**src/rtl/rv64_pkg.sv**
```systemverilog
// Shared definitions for the RV64 fetch front end.
//   - pc_sel redirect encodings coming from the branch judge
//   - fetch FSM state enum
//   - default reset PC and instruction width
package rv64_pkg;

  localparam int unsigned InstWidth      = 32;
  localparam logic [63:0] DefaultResetPc = 64'h0;

  // pc_sel = {b_jal, jalr}; jalr has priority when both are set.
  localparam logic [1:0] PcSelSeq     = 2'b00;
  localparam logic [1:0] PcSelJalr    = 2'b01;
  localparam logic [1:0] PcSelBranch  = 2'b10;
  localparam logic [1:0] PcSelJalrAlt = 2'b11;

  typedef enum logic [1:0] {
    StReq,
    StWait,
    StHold
  } fetch_state_e;

  function automatic logic is_jalr(input logic [1:0] sel);
    return (sel == PcSelJalr) || (sel == PcSelJalrAlt);
  endfunction

endpackage

```
**src/rtl/branch_target.sv**
```systemverilog
// Combinational redirect target computation.
// Ports:
//   pc_sel  - {b_jal, jalr} redirect select
//   ex_pc   - PC of the resolving instruction
//   imme    - sign-extended immediate
//   rs1     - rs1 operand (jalr base)
//   target  - jalr: (rs1 + imme) & ~1, branch/jal: ex_pc + imme (modulo 2^DATA_WIDTH)
module branch_target
  import rv64_pkg::*;
#(
  parameter int unsigned DATA_WIDTH = 64
) (
  input  logic [1:0]            pc_sel,
  input  logic [DATA_WIDTH-1:0] ex_pc,
  input  logic [DATA_WIDTH-1:0] imme,
  input  logic [DATA_WIDTH-1:0] rs1,
  output logic [DATA_WIDTH-1:0] target
);

  logic [DATA_WIDTH-1:0] br_sum;
  logic [DATA_WIDTH-1:0] jalr_sum;

  assign br_sum   = ex_pc + imme;
  assign jalr_sum = rs1 + imme;

  always_comb begin
    target = br_sum;
    case (pc_sel)
      PcSelJalr, PcSelJalrAlt: target = {jalr_sum[DATA_WIDTH-1:1], 1'b0};
      PcSelBranch:             target = br_sum;
      default:                 target = br_sum;  // no redirect, value unused
    endcase
  end

endmodule

```
**src/rtl/pc_fetch_unit.sv**
```systemverilog
// Instruction fetch unit: keeps the PC, issues one imem request at a time,
// buffers the returned instruction for decode and handles redirects.
// Optional feature macro: PC_MISALIGN_EXC_EN
//   defined   - misaligned redirect targets raise misalign_exc and halt fetch
//   undefined - target bit 1 is forced to 0 (word-aligned fetch)
// Ports:
//   clk, rst                 - clock, synchronous active-high reset
//   pc_sel, ex_valid, ex_pc, - redirect request from execute
//   imme, rs1
//   if_req, if_addr, if_gnt  - imem request handshake
//   if_rvalid, if_rdata      - imem response
//   inst_valid, inst,        - instruction offered to decode
//   inst_pc, id_ready
//   misalign_exc             - (macro only) misaligned redirect target
//   flush                    - one-cycle pulse on redirect
module pc_fetch_unit
  import rv64_pkg::*;
#(
  parameter int unsigned           DATA_WIDTH = 64,
  parameter logic [DATA_WIDTH-1:0] RESET_PC   = DATA_WIDTH'(DefaultResetPc)
) (
  input  logic                  clk,
  input  logic                  rst,
  input  logic [1:0]            pc_sel,
  input  logic                  ex_valid,
  input  logic [DATA_WIDTH-1:0] ex_pc,
  input  logic [DATA_WIDTH-1:0] imme,
  input  logic [DATA_WIDTH-1:0] rs1,
  output logic                  if_req,
  output logic [DATA_WIDTH-1:0] if_addr,
  input  logic                  if_gnt,
  input  logic                  if_rvalid,
  input  logic [InstWidth-1:0]  if_rdata,
  output logic                  inst_valid,
  output logic [InstWidth-1:0]  inst,
  output logic [DATA_WIDTH-1:0] inst_pc,
  input  logic                  id_ready,
`ifdef PC_MISALIGN_EXC_EN
  output logic                  misalign_exc,
`endif
  output logic                  flush
);

  localparam logic [DATA_WIDTH-1:0] PcStep = DATA_WIDTH'(4);

  fetch_state_e          state_q, state_d;
  logic [DATA_WIDTH-1:0] pc_q, pc_d;
  logic                  drop_q, drop_d;
  logic [InstWidth-1:0]  inst_q, inst_d;
  logic [DATA_WIDTH-1:0] inst_pc_q, inst_pc_d;
  // Delayed reset: keeps if_req low for the first cycle after reset so a
  // stale response from an abandoned request can't be mistaken for ours.
  logic                  in_reset_q;

  logic                  redirect;
  logic [DATA_WIDTH-1:0] raw_target;
  logic [DATA_WIDTH-1:0] redirect_pc;
  logic                  fetch_halted;

  assign redirect = ex_valid & (pc_sel != PcSelSeq);

  branch_target #(
    .DATA_WIDTH(DATA_WIDTH)
  ) u_branch_target (
    .pc_sel(pc_sel),
    .ex_pc (ex_pc),
    .imme  (imme),
    .rs1   (rs1),
    .target(raw_target)
  );

`ifdef PC_MISALIGN_EXC_EN
  logic misaligned;
  logic halt_q;

  assign misaligned   = redirect & (raw_target[1:0] != 2'b00);
  // A faulting redirect leaves the PC untouched.
  assign redirect_pc  = misaligned ? pc_q : raw_target;
  assign fetch_halted = halt_q;
  assign misalign_exc = misaligned & ~rst;

  always_ff @(posedge clk) begin
    if (rst) begin
      halt_q <= 1'b0;
    end else if (misaligned) begin
      halt_q <= 1'b1;
    end
  end
`else
  assign redirect_pc  = {raw_target[DATA_WIDTH-1:2], 1'b0, raw_target[0]};
  assign fetch_halted = 1'b0;
`endif

  always_comb begin
    state_d   = state_q;
    pc_d      = pc_q;
    drop_d    = drop_q;
    inst_d    = inst_q;
    inst_pc_d = inst_pc_q;

    unique case (state_q)
      StReq: begin
        // A grant in the redirect cycle was for the old address: wrong path.
        if (if_req && if_gnt) begin
          state_d = StWait;
          drop_d  = redirect;
        end
        if (redirect) begin
          pc_d = redirect_pc;
        end
      end
      StWait: begin
        if (if_rvalid) begin
          if (redirect || drop_q) begin
            state_d = StReq;
            drop_d  = 1'b0;
          end else begin
            inst_d    = if_rdata;
            inst_pc_d = pc_q;
            pc_d      = pc_q + PcStep;
            state_d   = StHold;
          end
        end else if (redirect) begin
          drop_d = 1'b1;
        end
        if (redirect) begin
          pc_d = redirect_pc;
        end
      end
      StHold: begin
        if (redirect) begin
          state_d = StReq;
          pc_d    = redirect_pc;
        end else if (id_ready) begin
          state_d = StReq;
        end
      end
      default: begin
        state_d = StReq;
      end
    endcase
  end

  always_ff @(posedge clk) begin
    if (rst) begin
      state_q   <= StReq;
      pc_q      <= RESET_PC;
      drop_q    <= 1'b0;
      inst_q    <= '0;
      inst_pc_q <= '0;
    end else begin
      state_q   <= state_d;
      pc_q      <= pc_d;
      drop_q    <= drop_d;
      inst_q    <= inst_d;
      inst_pc_q <= inst_pc_d;
    end
  end

  always_ff @(posedge clk) begin
    in_reset_q <= rst;
  end

  assign if_req     = (state_q == StReq) & ~rst & ~in_reset_q & ~fetch_halted;
  assign if_addr    = pc_q;
  // Masked during a redirect so a held instruction is never accepted.
  assign inst_valid = (state_q == StHold) & ~rst & ~redirect;
  assign inst       = inst_q;
  assign inst_pc    = inst_pc_q;
  assign flush      = redirect & ~rst;

endmodule

```
**config.mk**
```make
export PLATFORM = ihp-sg13g2
export DESIGN_NAME = pc_fetch_unit
export DESIGN_NICKNAME = d
export VERILOG_FILES = /design/src/rtl/rv64_pkg.sv /design/src/rtl/branch_target.sv /design/src/rtl/pc_fetch_unit.sv
export SDC_FILE = /design/constraint.sdc
export NUM_CORES = 1
export LEC_CHECK = 0
export BUFFER_PORTS_ARGS = -buffer_cell sg13g2_buf_2
export CAP_MARGIN = 20
export CELL_PAD_IN_SITES_DETAIL_PLACEMENT = 2
export CELL_PAD_IN_SITES_GLOBAL_PLACEMENT = 2
export CORE_ASPECT_RATIO = 1.2
export CORE_MARGIN = 20
export CORE_UTILIZATION = 31
export CTS_BUF_LIST = sg13g2_buf_2
export CTS_CLUSTER_SIZE = 5
export DETAILED_ROUTE_END_ITERATION = 6
export HOLD_SLACK_MARGIN = 0.15
export PLACE_DENSITY = 0.87
export SETUP_SLACK_MARGIN = 0.15
export SLEW_MARGIN = 15
export SYNTH_ARGS = -nofsm -noshare
export SYNTH_HDL_FRONTEND = slang
export SYNTH_SLANG_ARGS = --single-unit
```
**constraint.sdc**
```tcl
create_clock -name clk -period 3.47 [get_ports clk]
set_clock_uncertainty 0.2 [all_clocks]
set_input_delay 0.694 -clock clk [delete_from_list [all_inputs] [get_ports clk]]
set_output_delay 0.694 -clock clk [all_outputs]
set_load 0.01 [all_outputs]
```
==> results of run 1 <==
## registers in the layout, summed over array words and instances (netlist names)
name        flops
if_addr        63
inst_pc        63
inst           32
state_q         2
drop_q          1
in_reset_q      1
## power by group
part	total, mW	internal [mW]	switching (mW)
logic	1.62	0.664	0.953
registers	2.68	2.60	0.0802
clock network	0.807	0.283	0.521
total	5.11	3.55	1.55
## layer usage
metal	GRT usage [%]	vias to the layer above	part of all wire (%)	routed length [um]
Metal1	-	10780	-	-
Metal2	26.55	10370	52	61310
Metal3	18.41	401	46	53810
Metal4	0.03566	4	2.2	2650
Metal5	0	-	0.014	16
## per-stage QoR
stage / hold WS [ns] / setup TNS [ns] / cells / power (mW)
finish: 0.1454 / 0 / 3570 / 5.105
global route: 0.1262 / -0.09472 / 3570 / 5.369
CTS: 0.1500 / 0 / 3500 / 5.023
detailed placement: 0.09066 / -3.360 / 3354 / 4.273
global placement: 0.08522 / -1.143 / 3354 / 4.222
floorplan: 0.09867 / 0 / 2895 / 3.678
## Yosys cell counts, types with 3 or more instances
| cell type | count |
|---|---|
| a21o_1 | 84 |
| a21oi_1 | 300 |
| a21oi_2 | 3 |
| a221oi_1 | 67 |
| a22oi_1 | 54 |
| and2_1 | 73 |
| and3_1 | 31 |
| and3_2 | 3 |
| and4_1 | 10 |
| buf_1 | 333 |
| buf_2 | 38 |
| buf_4 | 6 |
| buf_8 | 9 |
| dfrbpq_1 | 162 |
| inv_1 | 93 |
| mux2_1 | 8 |
| nand2_1 | 381 |
| nand2b_1 | 40 |
| nand3_1 | 65 |
| nand3b_1 | 25 |
| nand4_1 | 39 |
| nor2_1 | 229 |
| nor2b_1 | 30 |
| nor3_1 | 78 |
| nor4_1 | 21 |
| nor4_2 | 4 |
| o21ai_1 | 265 |
| or2_1 | 46 |
| or3_1 | 8 |
| xnor2_1 | 153 |
| xor2_1 | 64 |
## path summary, 6_finish.rpt
path	from	end	slack, ns	depth (start not counted)
max	ex_pc[0]	if_addr[3]$_SDFFE_PP0P_	0.002	36
max reg2reg	if_addr[2]$_SDFFE_PP0P_	if_addr[62]$_SDFFE_PP0P_	0.33	18
min	if_addr[60]$_SDFFE_PP0P_	inst_pc[60]$_SDFFE_PP0P_	0.15	2
min reg2reg	if_addr[60]$_SDFFE_PP0P_	inst_pc[60]$_SDFFE_PP0P_	0.15	2
## layout by cell type (no fill, tap or decap), drive strengths merged, types with 30 or more instances in the layout
cell type,n
xor2,64
tiehi,162
nand2b,40
nand4,39
nor2b,30
or2,46
o21ai,265
a221oi,67
and2,75
dlygate4sd3,118
dfrbpq,162
xnor2,153
buf,941
inv,95
nand2,383
a21oi,303
and3,34
a22oi,54
nor3,80
nor2,231
nand3,65
a21o,84
## critical path: cells and delay by family
kind	cells	cell delay, ns
XOR/XNOR	2	0.25
AND/OR/NAND/NOR	3	0.20
buffers and inverters	26	1.97
AO/OA/AOI/OAI	5	0.52
## kinds of logic (layout without fill, tap and decap cells)
kind of cell,count (synthesis),in the layout
AND/OR/NAND/NOR,1092,1092
AO/OA/AOI/OAI,773,773
buffers and inverters,479,1154
XOR/XNOR,217,217
flip-flops,162,162
multiplexers,8,8
other,2,164
## final cells by class
type / instances / share of cell area (%)
Clock buffer: 49 / 1.116
Inverter: 93 / 1.270
Multi-Input combinational cell: 2090 / 51.27
Clock inverter: 2 / 0.02732
Timing Repair Buffer: 1010 / 23.42
Tie cell: 164 / 2.987
Sequential cell: 162 / 19.92
## what timing repair did
action                                  in CTS  in global routing
endpoints found under the setup margin       3                 10
setup buffers                                1                 46
hold buffers                                94                 24
resized for setup                            0                 11
pin swaps                                    1                 27
endpoints found under the hold margin       90                 24
==> impl_metrics.json, run 1 <==
{
  "dpl_worst_slack_ns": -0.3315,
  "finalSetupViolations": 0,
  "place_area_um2": 37050,
  "p_leak_nw": 3935,
  "grt_max_degree": 17,
  "rsz0062_at_grt": "true",
  "synth_top_area_cell": "dfrbpq_1",
  "ys.flop_type": "dfrbpq_1",
  "drv_cap": 0,
  "synth_comb_area_leader": "simple AND/OR/NAND/NOR gates",
  "powerDensity_nw_per_um2": 128.1,
  "cts.sinks": 162,
  "cp_data_required_time_ns": 3.64,
  "crit_fanout": 3,
  "cts-root-buf": "buf_2",
  "timing.final.crit_share_pct": 99.93,
  "track_usage_pct": 11.05,
  "fin_crit_ns": 3.468,
  "worst_setup_path_end_kind": "register",
  "n_tap_cell": 0,
  "core-area_um2": 101700,
  "drive_gt1_share_pct": 15.01,
  "h-tree-depth": 5,
  "start_util_pct": 31.38,
  "clock_path_buffers": 3,
  "num_rows": 92,
  "hp-class": "register to register",
  "die_y_um": 391.4,
  "finalHoldViolCount": 0,
  "detail_route.wl_per_cell_um": 32.99,
  "peakVddDrop_mv": 3.573,
  "viasPerCell": 6.038,
  "cp_common_cell": "buf_1",
  "drt_drc_violations_left": 0,
  "pin_count": 395,
  "antenna_left": 0,
  "num_vias": 21550,
  "synth_compound_area_share_pct": 24.44,
  "placement.io_buffers": 392,
  "dr.first_iter.drc_count": 1172,
  "violations": "fanout limit",
  "n_antenna_cell": 0,
  "yosysSeqAreaShare_pct": 24.88,
  "start_kind": "primary input",
  "cp_slowest_cell": "buf_2",
  "drv_fanout": 1,
  "synth_area_leaders": "dfrbpq_1 25%, nand2_1 8.7%, a21oi_1 8.5%, buf_1 7.6%, o21ai_1 7.5%",
  "register_area_um2": 7936,
  "synth.distinct_cells": 38,
  "worstMarginPinSlew_ns": 0.7676,
  "drt_first_pass_iters": 5,
  "yosysTopAreaCellShare_pct": 24.88,
  "ys_ff_latch": 162,
  "grt_first_pass_wirelength_mm": 168.8,
  "grt_pass1_vias": 22440,
  "status": "finished, violations left",
  "clkTransAtPathRegs_ns": 0.07,
  "cts_tree": "done",
  "grt_overflow": 0,
  "multi_input_area_um2": 20430,
  "antenna_found_initial": 1,
  "cp.arrival_ns": 3.64,
  "clk_latency_ns": 0.50,
  "syn_inst": 2733,
  "synthSimpleGateAreaFrac_pct": 29.12,
  "place.gp.congestion": 0.5664,
  "drv_slew": 0,
  "syn-mean-instance-area_um2": 11.67,
  "max_freq_mhz": 288.4,
  "cpPeakStageDelay_ns": 0.14,
  "synthMuxAreaShare_pct": 0.4551,
  "chipWidth_um": 332.8,
  "max-slew-margin-rel_pct": 69.39,
  "yosysWarnings": 1,
  "synth_xor_area_share_pct": 9.875,
  "cts_buffers": 49,
  "dp_hpwl_mm": 90.84,
  "fin_util_pct": 39.20,
  "final_net_count": 3802,
  "wl_mm": 117.8,
  "worstSetupPathType": "primary input to register",
  "setup_ws_ns": 0.002422,
  "syn_to_final_growth_pct": 24.93,
  "design_area_um2": 39850,
  "n_fill_cell": 7458,
  "dieArea_um2": 130300,
  "synth_area_um2": 31900
}
Note: power is estimated with default switching activity, not from simulation.
==> run 2: changes to the inputs <==
CORE_UTILIZATION = 32   (was 31)
PLACE_DENSITY = 0.88   (was 0.87)
SYNTH_HIERARCHICAL = 1   (was unset)
==> impl_metrics.json, run 2 <==
{
  "pin_count": 395,
  "reg2reg_slack_ns": 0.88,
  "max_freq_mhz": 305.7,
  "syn_to_final_growth_pct": 26.47,
  "final_net_count": 3935,
  "syn_inst": 2758,
  "wl_mm": 122.2,
  "h-tree-depth": 5,
  "dr.first_iter.drc_count": 1201,
  "n_fill_cell": 7437,
  "drv_fanout": 1,
  "clk_latency_ns": 0.52,
  "chipWidth_um": 332.3,
  "grt_max_degree": 17,
  "crit_path_start": "ex_pc[0]",
  "violations": "fanout limit",
  "placement.io_buffers": 392,
  "finalHoldViolCount": 0,
  "num_vias": 22270,
  "track_usage_pct": 11.56,
  "final_common_cell": "buf_1",
  "timing.rr.start": "state_q[0]$_SDFFE_PP0P_",
  "detail_route.wl_per_cell_um": 33.00,
  "timing.final.crit_share_pct": 94.27,
  "viasPerCell": 6.014,
  "drive_gt1_share_pct": 15.28,
  "cts_tree": "done",
  "clock_path_buffers": 3,
  "max-slew-margin-rel_pct": 77.66,
  "p_total_mw": 5.134,
  "yosysWarnings": 4,
  "dp_hpwl_mm": 95.45,
  "dp.cells": 3504,
  "num_rows": 92,
  "worstSetupPathType": "primary input to register",
  "mostFrequentLayoutCells": "505 x buf_1, 495 x buf_2, 349 x nand2_1",
  "min-delay-start": "inst_pc[55]$_SDFFE_PP0P_",
  "n_tap_cell": 0,
  "antenna_left": 0,
  "core-area_um2": 101500,
  "worstMarginPinSlew_ns": 0.5603,
  "status": "finished, violations left",
  "worst_setup_path_end_kind": "register",
  "drv_cap": 0,
  "drt_first_pass_iters": 5,
  "peakVddDrop_mv": 6.741,
  "setup_ws_ns": 0.1987,
  "cts-root-buf": "buf_2",
  "powerDensity_nw_per_um2": 123.8,
  "dieArea_um2": 129800,
  "dpl_worst_slack_ns": -0.3792,
  "start_kind": "primary input",
  "grt_first_pass_wirelength_mm": 176.7,
  "place.gp.congestion": 0.5834,
  "clkTransAtPathRegs_ns": 0.07,
  "p_leak_nw": 3829,
  "drt_drc_violations_left": 0,
  "grt_pass1_vias": 23330,
  "cp.arrival_ns": 3.44,
  "hp-class": "register to register",
  "cp_data_required_time_ns": 3.64,
  "start_util_pct": 32.32,
  "rsz0062_at_grt": "true",
  "fin_crit_ns": 3.271,
  "grt_overflow": 0,
  "cts.sinks": 162,
  "n_antenna_cell": 0,
  "final_cells": 3703,
  "antenna_found_initial": 1,
  "drv_slew": 0,
  "crit_fanout": 3,
  "finalSetupViolations": 0,
  "syn-mean-instance-area_um2": 11.89,
  "die_y_um": 390.7,
  "setup_tns_ns": 0,
  "synth_area_um2": 32800,
  "cts_buffers": 49
}
==> run 2: what timing repair did <==
| action | CTS | global route |
|---|---|---|
| hold buffers | 99 | 24 |
| gates resized for setup | 0 | 38 |
| hold endpoints to repair | 89 | 24 |
| setup buffers | 1 | 24 |
| setup endpoints to repair | 2 | 19 |
| gates cloned | 0 | 0 |
| pin swaps | 1 | 55 |
==> run 2: critical path: stages <==
cell and delay (ns):
buf_8 0.06, a21o_2 0.14, a21oi_2 0.09, buf_1 0.10
a21oi_2 0.07, a221oi_1 0.17, buf_2 0.15, nand3b_1 0.15
buf_1 0.10, nand2_1 0.08, a22oi_1 0.11, buf_2 0.13
nand4_1 0.13, nand2_2 0.08, a21o_1 0.10, nand4_1 0.16
a221oi_1 0.18, or3_1 0.13, a21oi_1 0.08, xnor2_1 0.10
mux2_1 0.13, xnor2_1 0.08, o21ai_1 0.10, nor4_2 0.14
==> run 2: routing by layer <==
metal | share of wire (%) | wire length [um] | global-route usage (%)
Metal3 | 45 | 54710 | 18.78
Metal2 | 53 | 64770 | 28.26
Metal4 | 2.2 | 2731 | 0.1075
Metal5 | 0 | 0 | 0
==> run 2: worst paths after layout <==
| kind | endpoint | cells after the start |
|---|---|---|
| max reg2reg | inst[27]$_SDFFE_PP0P_ | 9 |
| max | if_addr[61]$_SDFFE_PP0P_ | 24 |
| min | inst_pc[55]$_SDFFE_PP0P_ | 2 |
| min reg2reg | inst_pc[55]$_SDFFE_PP0P_ | 2 |
==> run 2: area by class of cell <==
type	instances	area, um^2	area share, %
Clock inverter	2	10.89	0.02624
Tie cell	164	1190	2.869
Sequential cell	162	7936	19.13
Inverter	116	631.4	1.522
Timing Repair Buffer	1094	10110	24.37
Multi-Input combinational cell	2116	21160	51.01
Clock buffer	49	444.5	1.071
==> run 2: where the power goes <==
| part | switching (mW) | internal [mW] | total, mW |
|---|---|---|---|
| logic | 0.949 | 0.686 | 1.63 |
| registers | 0.0937 | 2.60 | 2.70 |
| clock network | 0.518 | 0.283 | 0.804 |
==> run 2: per-stage QoR <==
step,area (um^2),utilization [%],hold slack [ns]
final,41490,40.88,0.1454
after floorplan,33990,-,0.1029
after detailed placement,38630,38.06,0.08941
after CTS,40710,40.11,0.1503
after global routing,41490,40.88,0.1535
after global placement,38630,38.06,0.08425
==> run 3: changes to the inputs <==
MAX_ROUTING_LAYER = Metal4   (was unset)
==> impl_metrics.json, run 3 (synthesized netlist as in run 2, its figures left out) <==
{
  "drt_first_pass_iters": 5,
  "max-slew-margin-rel_pct": 76.84,
  "cts_buffers": 49,
  "status": "finished, violations left",
  "antenna_left": 0,
  "cp_top_family": "compound AO/OA/AOI/OAI gates",
  "start_util_pct": 32.32,
  "setup_ws_ns": 0.1874,
  "detail_route.wl_per_cell_um": 32.97,
  "num_vias": 22380,
  "worst_setup_path_end_kind": "register",
  "crit_buf_inv": 5,
  "mostFrequentLayoutCells": "506 x buf_1, 495 x buf_2, 349 x nand2_1",
  "peakVddDrop_mv": 6.865,
  "track_usage_pct": 15.96,
  "cts-root-buf": "buf_2",
  "dieArea_um2": 129800,
  "drv_fanout": 1,
  "p_leak_nw": 3828,
  "hp-class": "register to register",
  "crit_chain": "buf_2, xnor2_1, nor4_2, and2_1, and2_1, inv_1, nor4_1, buf_2, a22oi_1, o21ai_1, nand4_1, a221oi_1, a21o_1, o21ai_1, buf_2, buf_1, a21oi_2, xor2_1, o21ai_1, xnor2_1, a22oi_1, or2_1, nand3_1",
  "setup_tns_ns": 0,
  "final_common_cell": "buf_1",
  "powerDensity_nw_per_um2": 123.9,
  "fin_crit_ns": 3.283,
  "final_net_count": 3936,
  "design_area_um2": 41500,
  "fin_util_pct": 40.89,
  "clk_latency_ns": 0.52,
  "finalHoldViolCount": 0,
  "core-area_um2": 101500,
  "h-tree-depth": 5,
  "place_area_um2": 38630,
  "placement.io_buffers": 392,
  "drt_drc_violations_left": 0,
  "fin_worst_hold_slack_ns": 0.1425,
  "grt_first_pass_wirelength_mm": 177.1,
  "max_freq_mhz": 304.6,
  "wl_mm": 122.2,
  "rsz0062_at_grt": "true",
  "worstMarginPinSlew_ns": 0.5807,
  "worstSetupPathType": "primary input to register",
  "dp_hpwl_mm": 95.45,
  "dpl_worst_slack_ns": -0.3792,
  "r2r_cells": 9,
  "cpPeakStageDelay_ns": 0.24,
  "n_tap_cell": 0,
  "violations": "fanout limit",
  "pin_count": 395,
  "n_fill_cell": 7436,
  "die_y_um": 390.7,
  "dr.first_iter.drc_count": 1245,
  "holdPathStages": 2,
  "grt_overflow": 0,
  "chipWidth_um": 332.3,
  "timing.final.crit_share_pct": 94.60,
  "drive_gt1_share_pct": 15.28,
  "clock_path_buffers": 3,
  "viasPerCell": 6.041,
  "start_kind": "primary input",
  "crit_fanout": 3,
  "syn_to_final_growth_pct": 26.51,
  "antenna_found_initial": 1,
  "clkTransAtPathRegs_ns": 0.10,
  "grt_max_degree": 17,
  "drv_cap": 0,
  "cp.arrival_ns": 3.50,
  "cp_slowest_cell": "o21ai_1",
  "cp.depth": 23,
  "finalSetupViolations": 0,
  "num_rows": 92,
  "cp_data_required_time_ns": 3.68,
  "cts.sinks": 162,
  "grt_pass1_vias": 23520,
  "cts_tree": "done",
  "drv_slew": 0,
  "place.gp.congestion": 0.7153
}
run 3: changes by cell type in the layout (fill, tap and decap cells not counted), sizes merged:
cell / before / now
antennanp: 0 / 1
buf: 1020 / 1021
run 3: where the power goes:
group | internal [mW] | switching [mW]
clock | 0.283 | 0.526
sequential | 2.60 | 0.0944
combinational | 0.686 | 0.948
total | 3.57 | 1.57
run 3: worst paths after layout:
path / from / to / slack [ns]
setup / recovery: imme[24] / if_addr[44]$_SDFFE_PP0P_ / 0.19
hold / removal: inst_pc[55]$_SDFFE_PP0P_ / inst_pc[55]$_SDFFE_PP0P_ / 0.14
setup reg to reg: state_q[0]$_SDFFE_PP0P_ / inst[27]$_SDFFE_PP0P_ / 0.87
hold reg to reg: inst_pc[55]$_SDFFE_PP0P_ / inst_pc[55]$_SDFFE_PP0P_ / 0.14
run 3: routing by layer:
layer / wire [um] / track usage [%] / vias up
Metal1: - / - / 11160
Metal2: 64130 / 28.23 / 10700
Metal3: 54780 / 18.79 / 522
Metal4: 3247 / 0.1075 / 0
Metal5: 0 / - / -
run 3: what timing repair did:
item | CTS | global route
pin swaps | 1 | 59
setup endpoints to repair | 2 | 20
hold buffers | 99 | 24
gates resized for setup | 0 | 38
setup buffers | 1 | 25
endpoints found under the hold margin | 89 | 24
run 3: cell type report:
| cell class | instances | area [um^2] | area share [%] |
|---|---|---|---|
| multi-input combinational | 2116 | 21160 | 51.00 |
| timing repair buffer | 1095 | 10120 | 24.38 |
| sequential | 162 | 7936 | 19.12 |
| tie | 164 | 1190 | 2.868 |
| inverter | 116 | 631.4 | 1.521 |
| clock buffer | 49 | 444.5 | 1.071 |
| clock inverter | 2 | 10.89 | 0.02623 |
| antenna | 1 | 5.443 | 0.01312 |
run 3: worst min-delay path, stage by stage (launching register included):
cell and delay (ns):
dfrbpq_1 0.20, nand2_1 0.04, a21oi_1 0.07
run 3: metrics by stage:
| stage | std cells | power, mW |
|---|---|---|
| after floorplan | 2920 | 3.701 |
| after global placement | 3504 | 4.238 |
| after detailed placement | 3504 | 4.305 |
| after CTS | 3655 | 5.056 |
| after global routing | 3705 | 5.403 |
| final | 3705 | 5.142 |
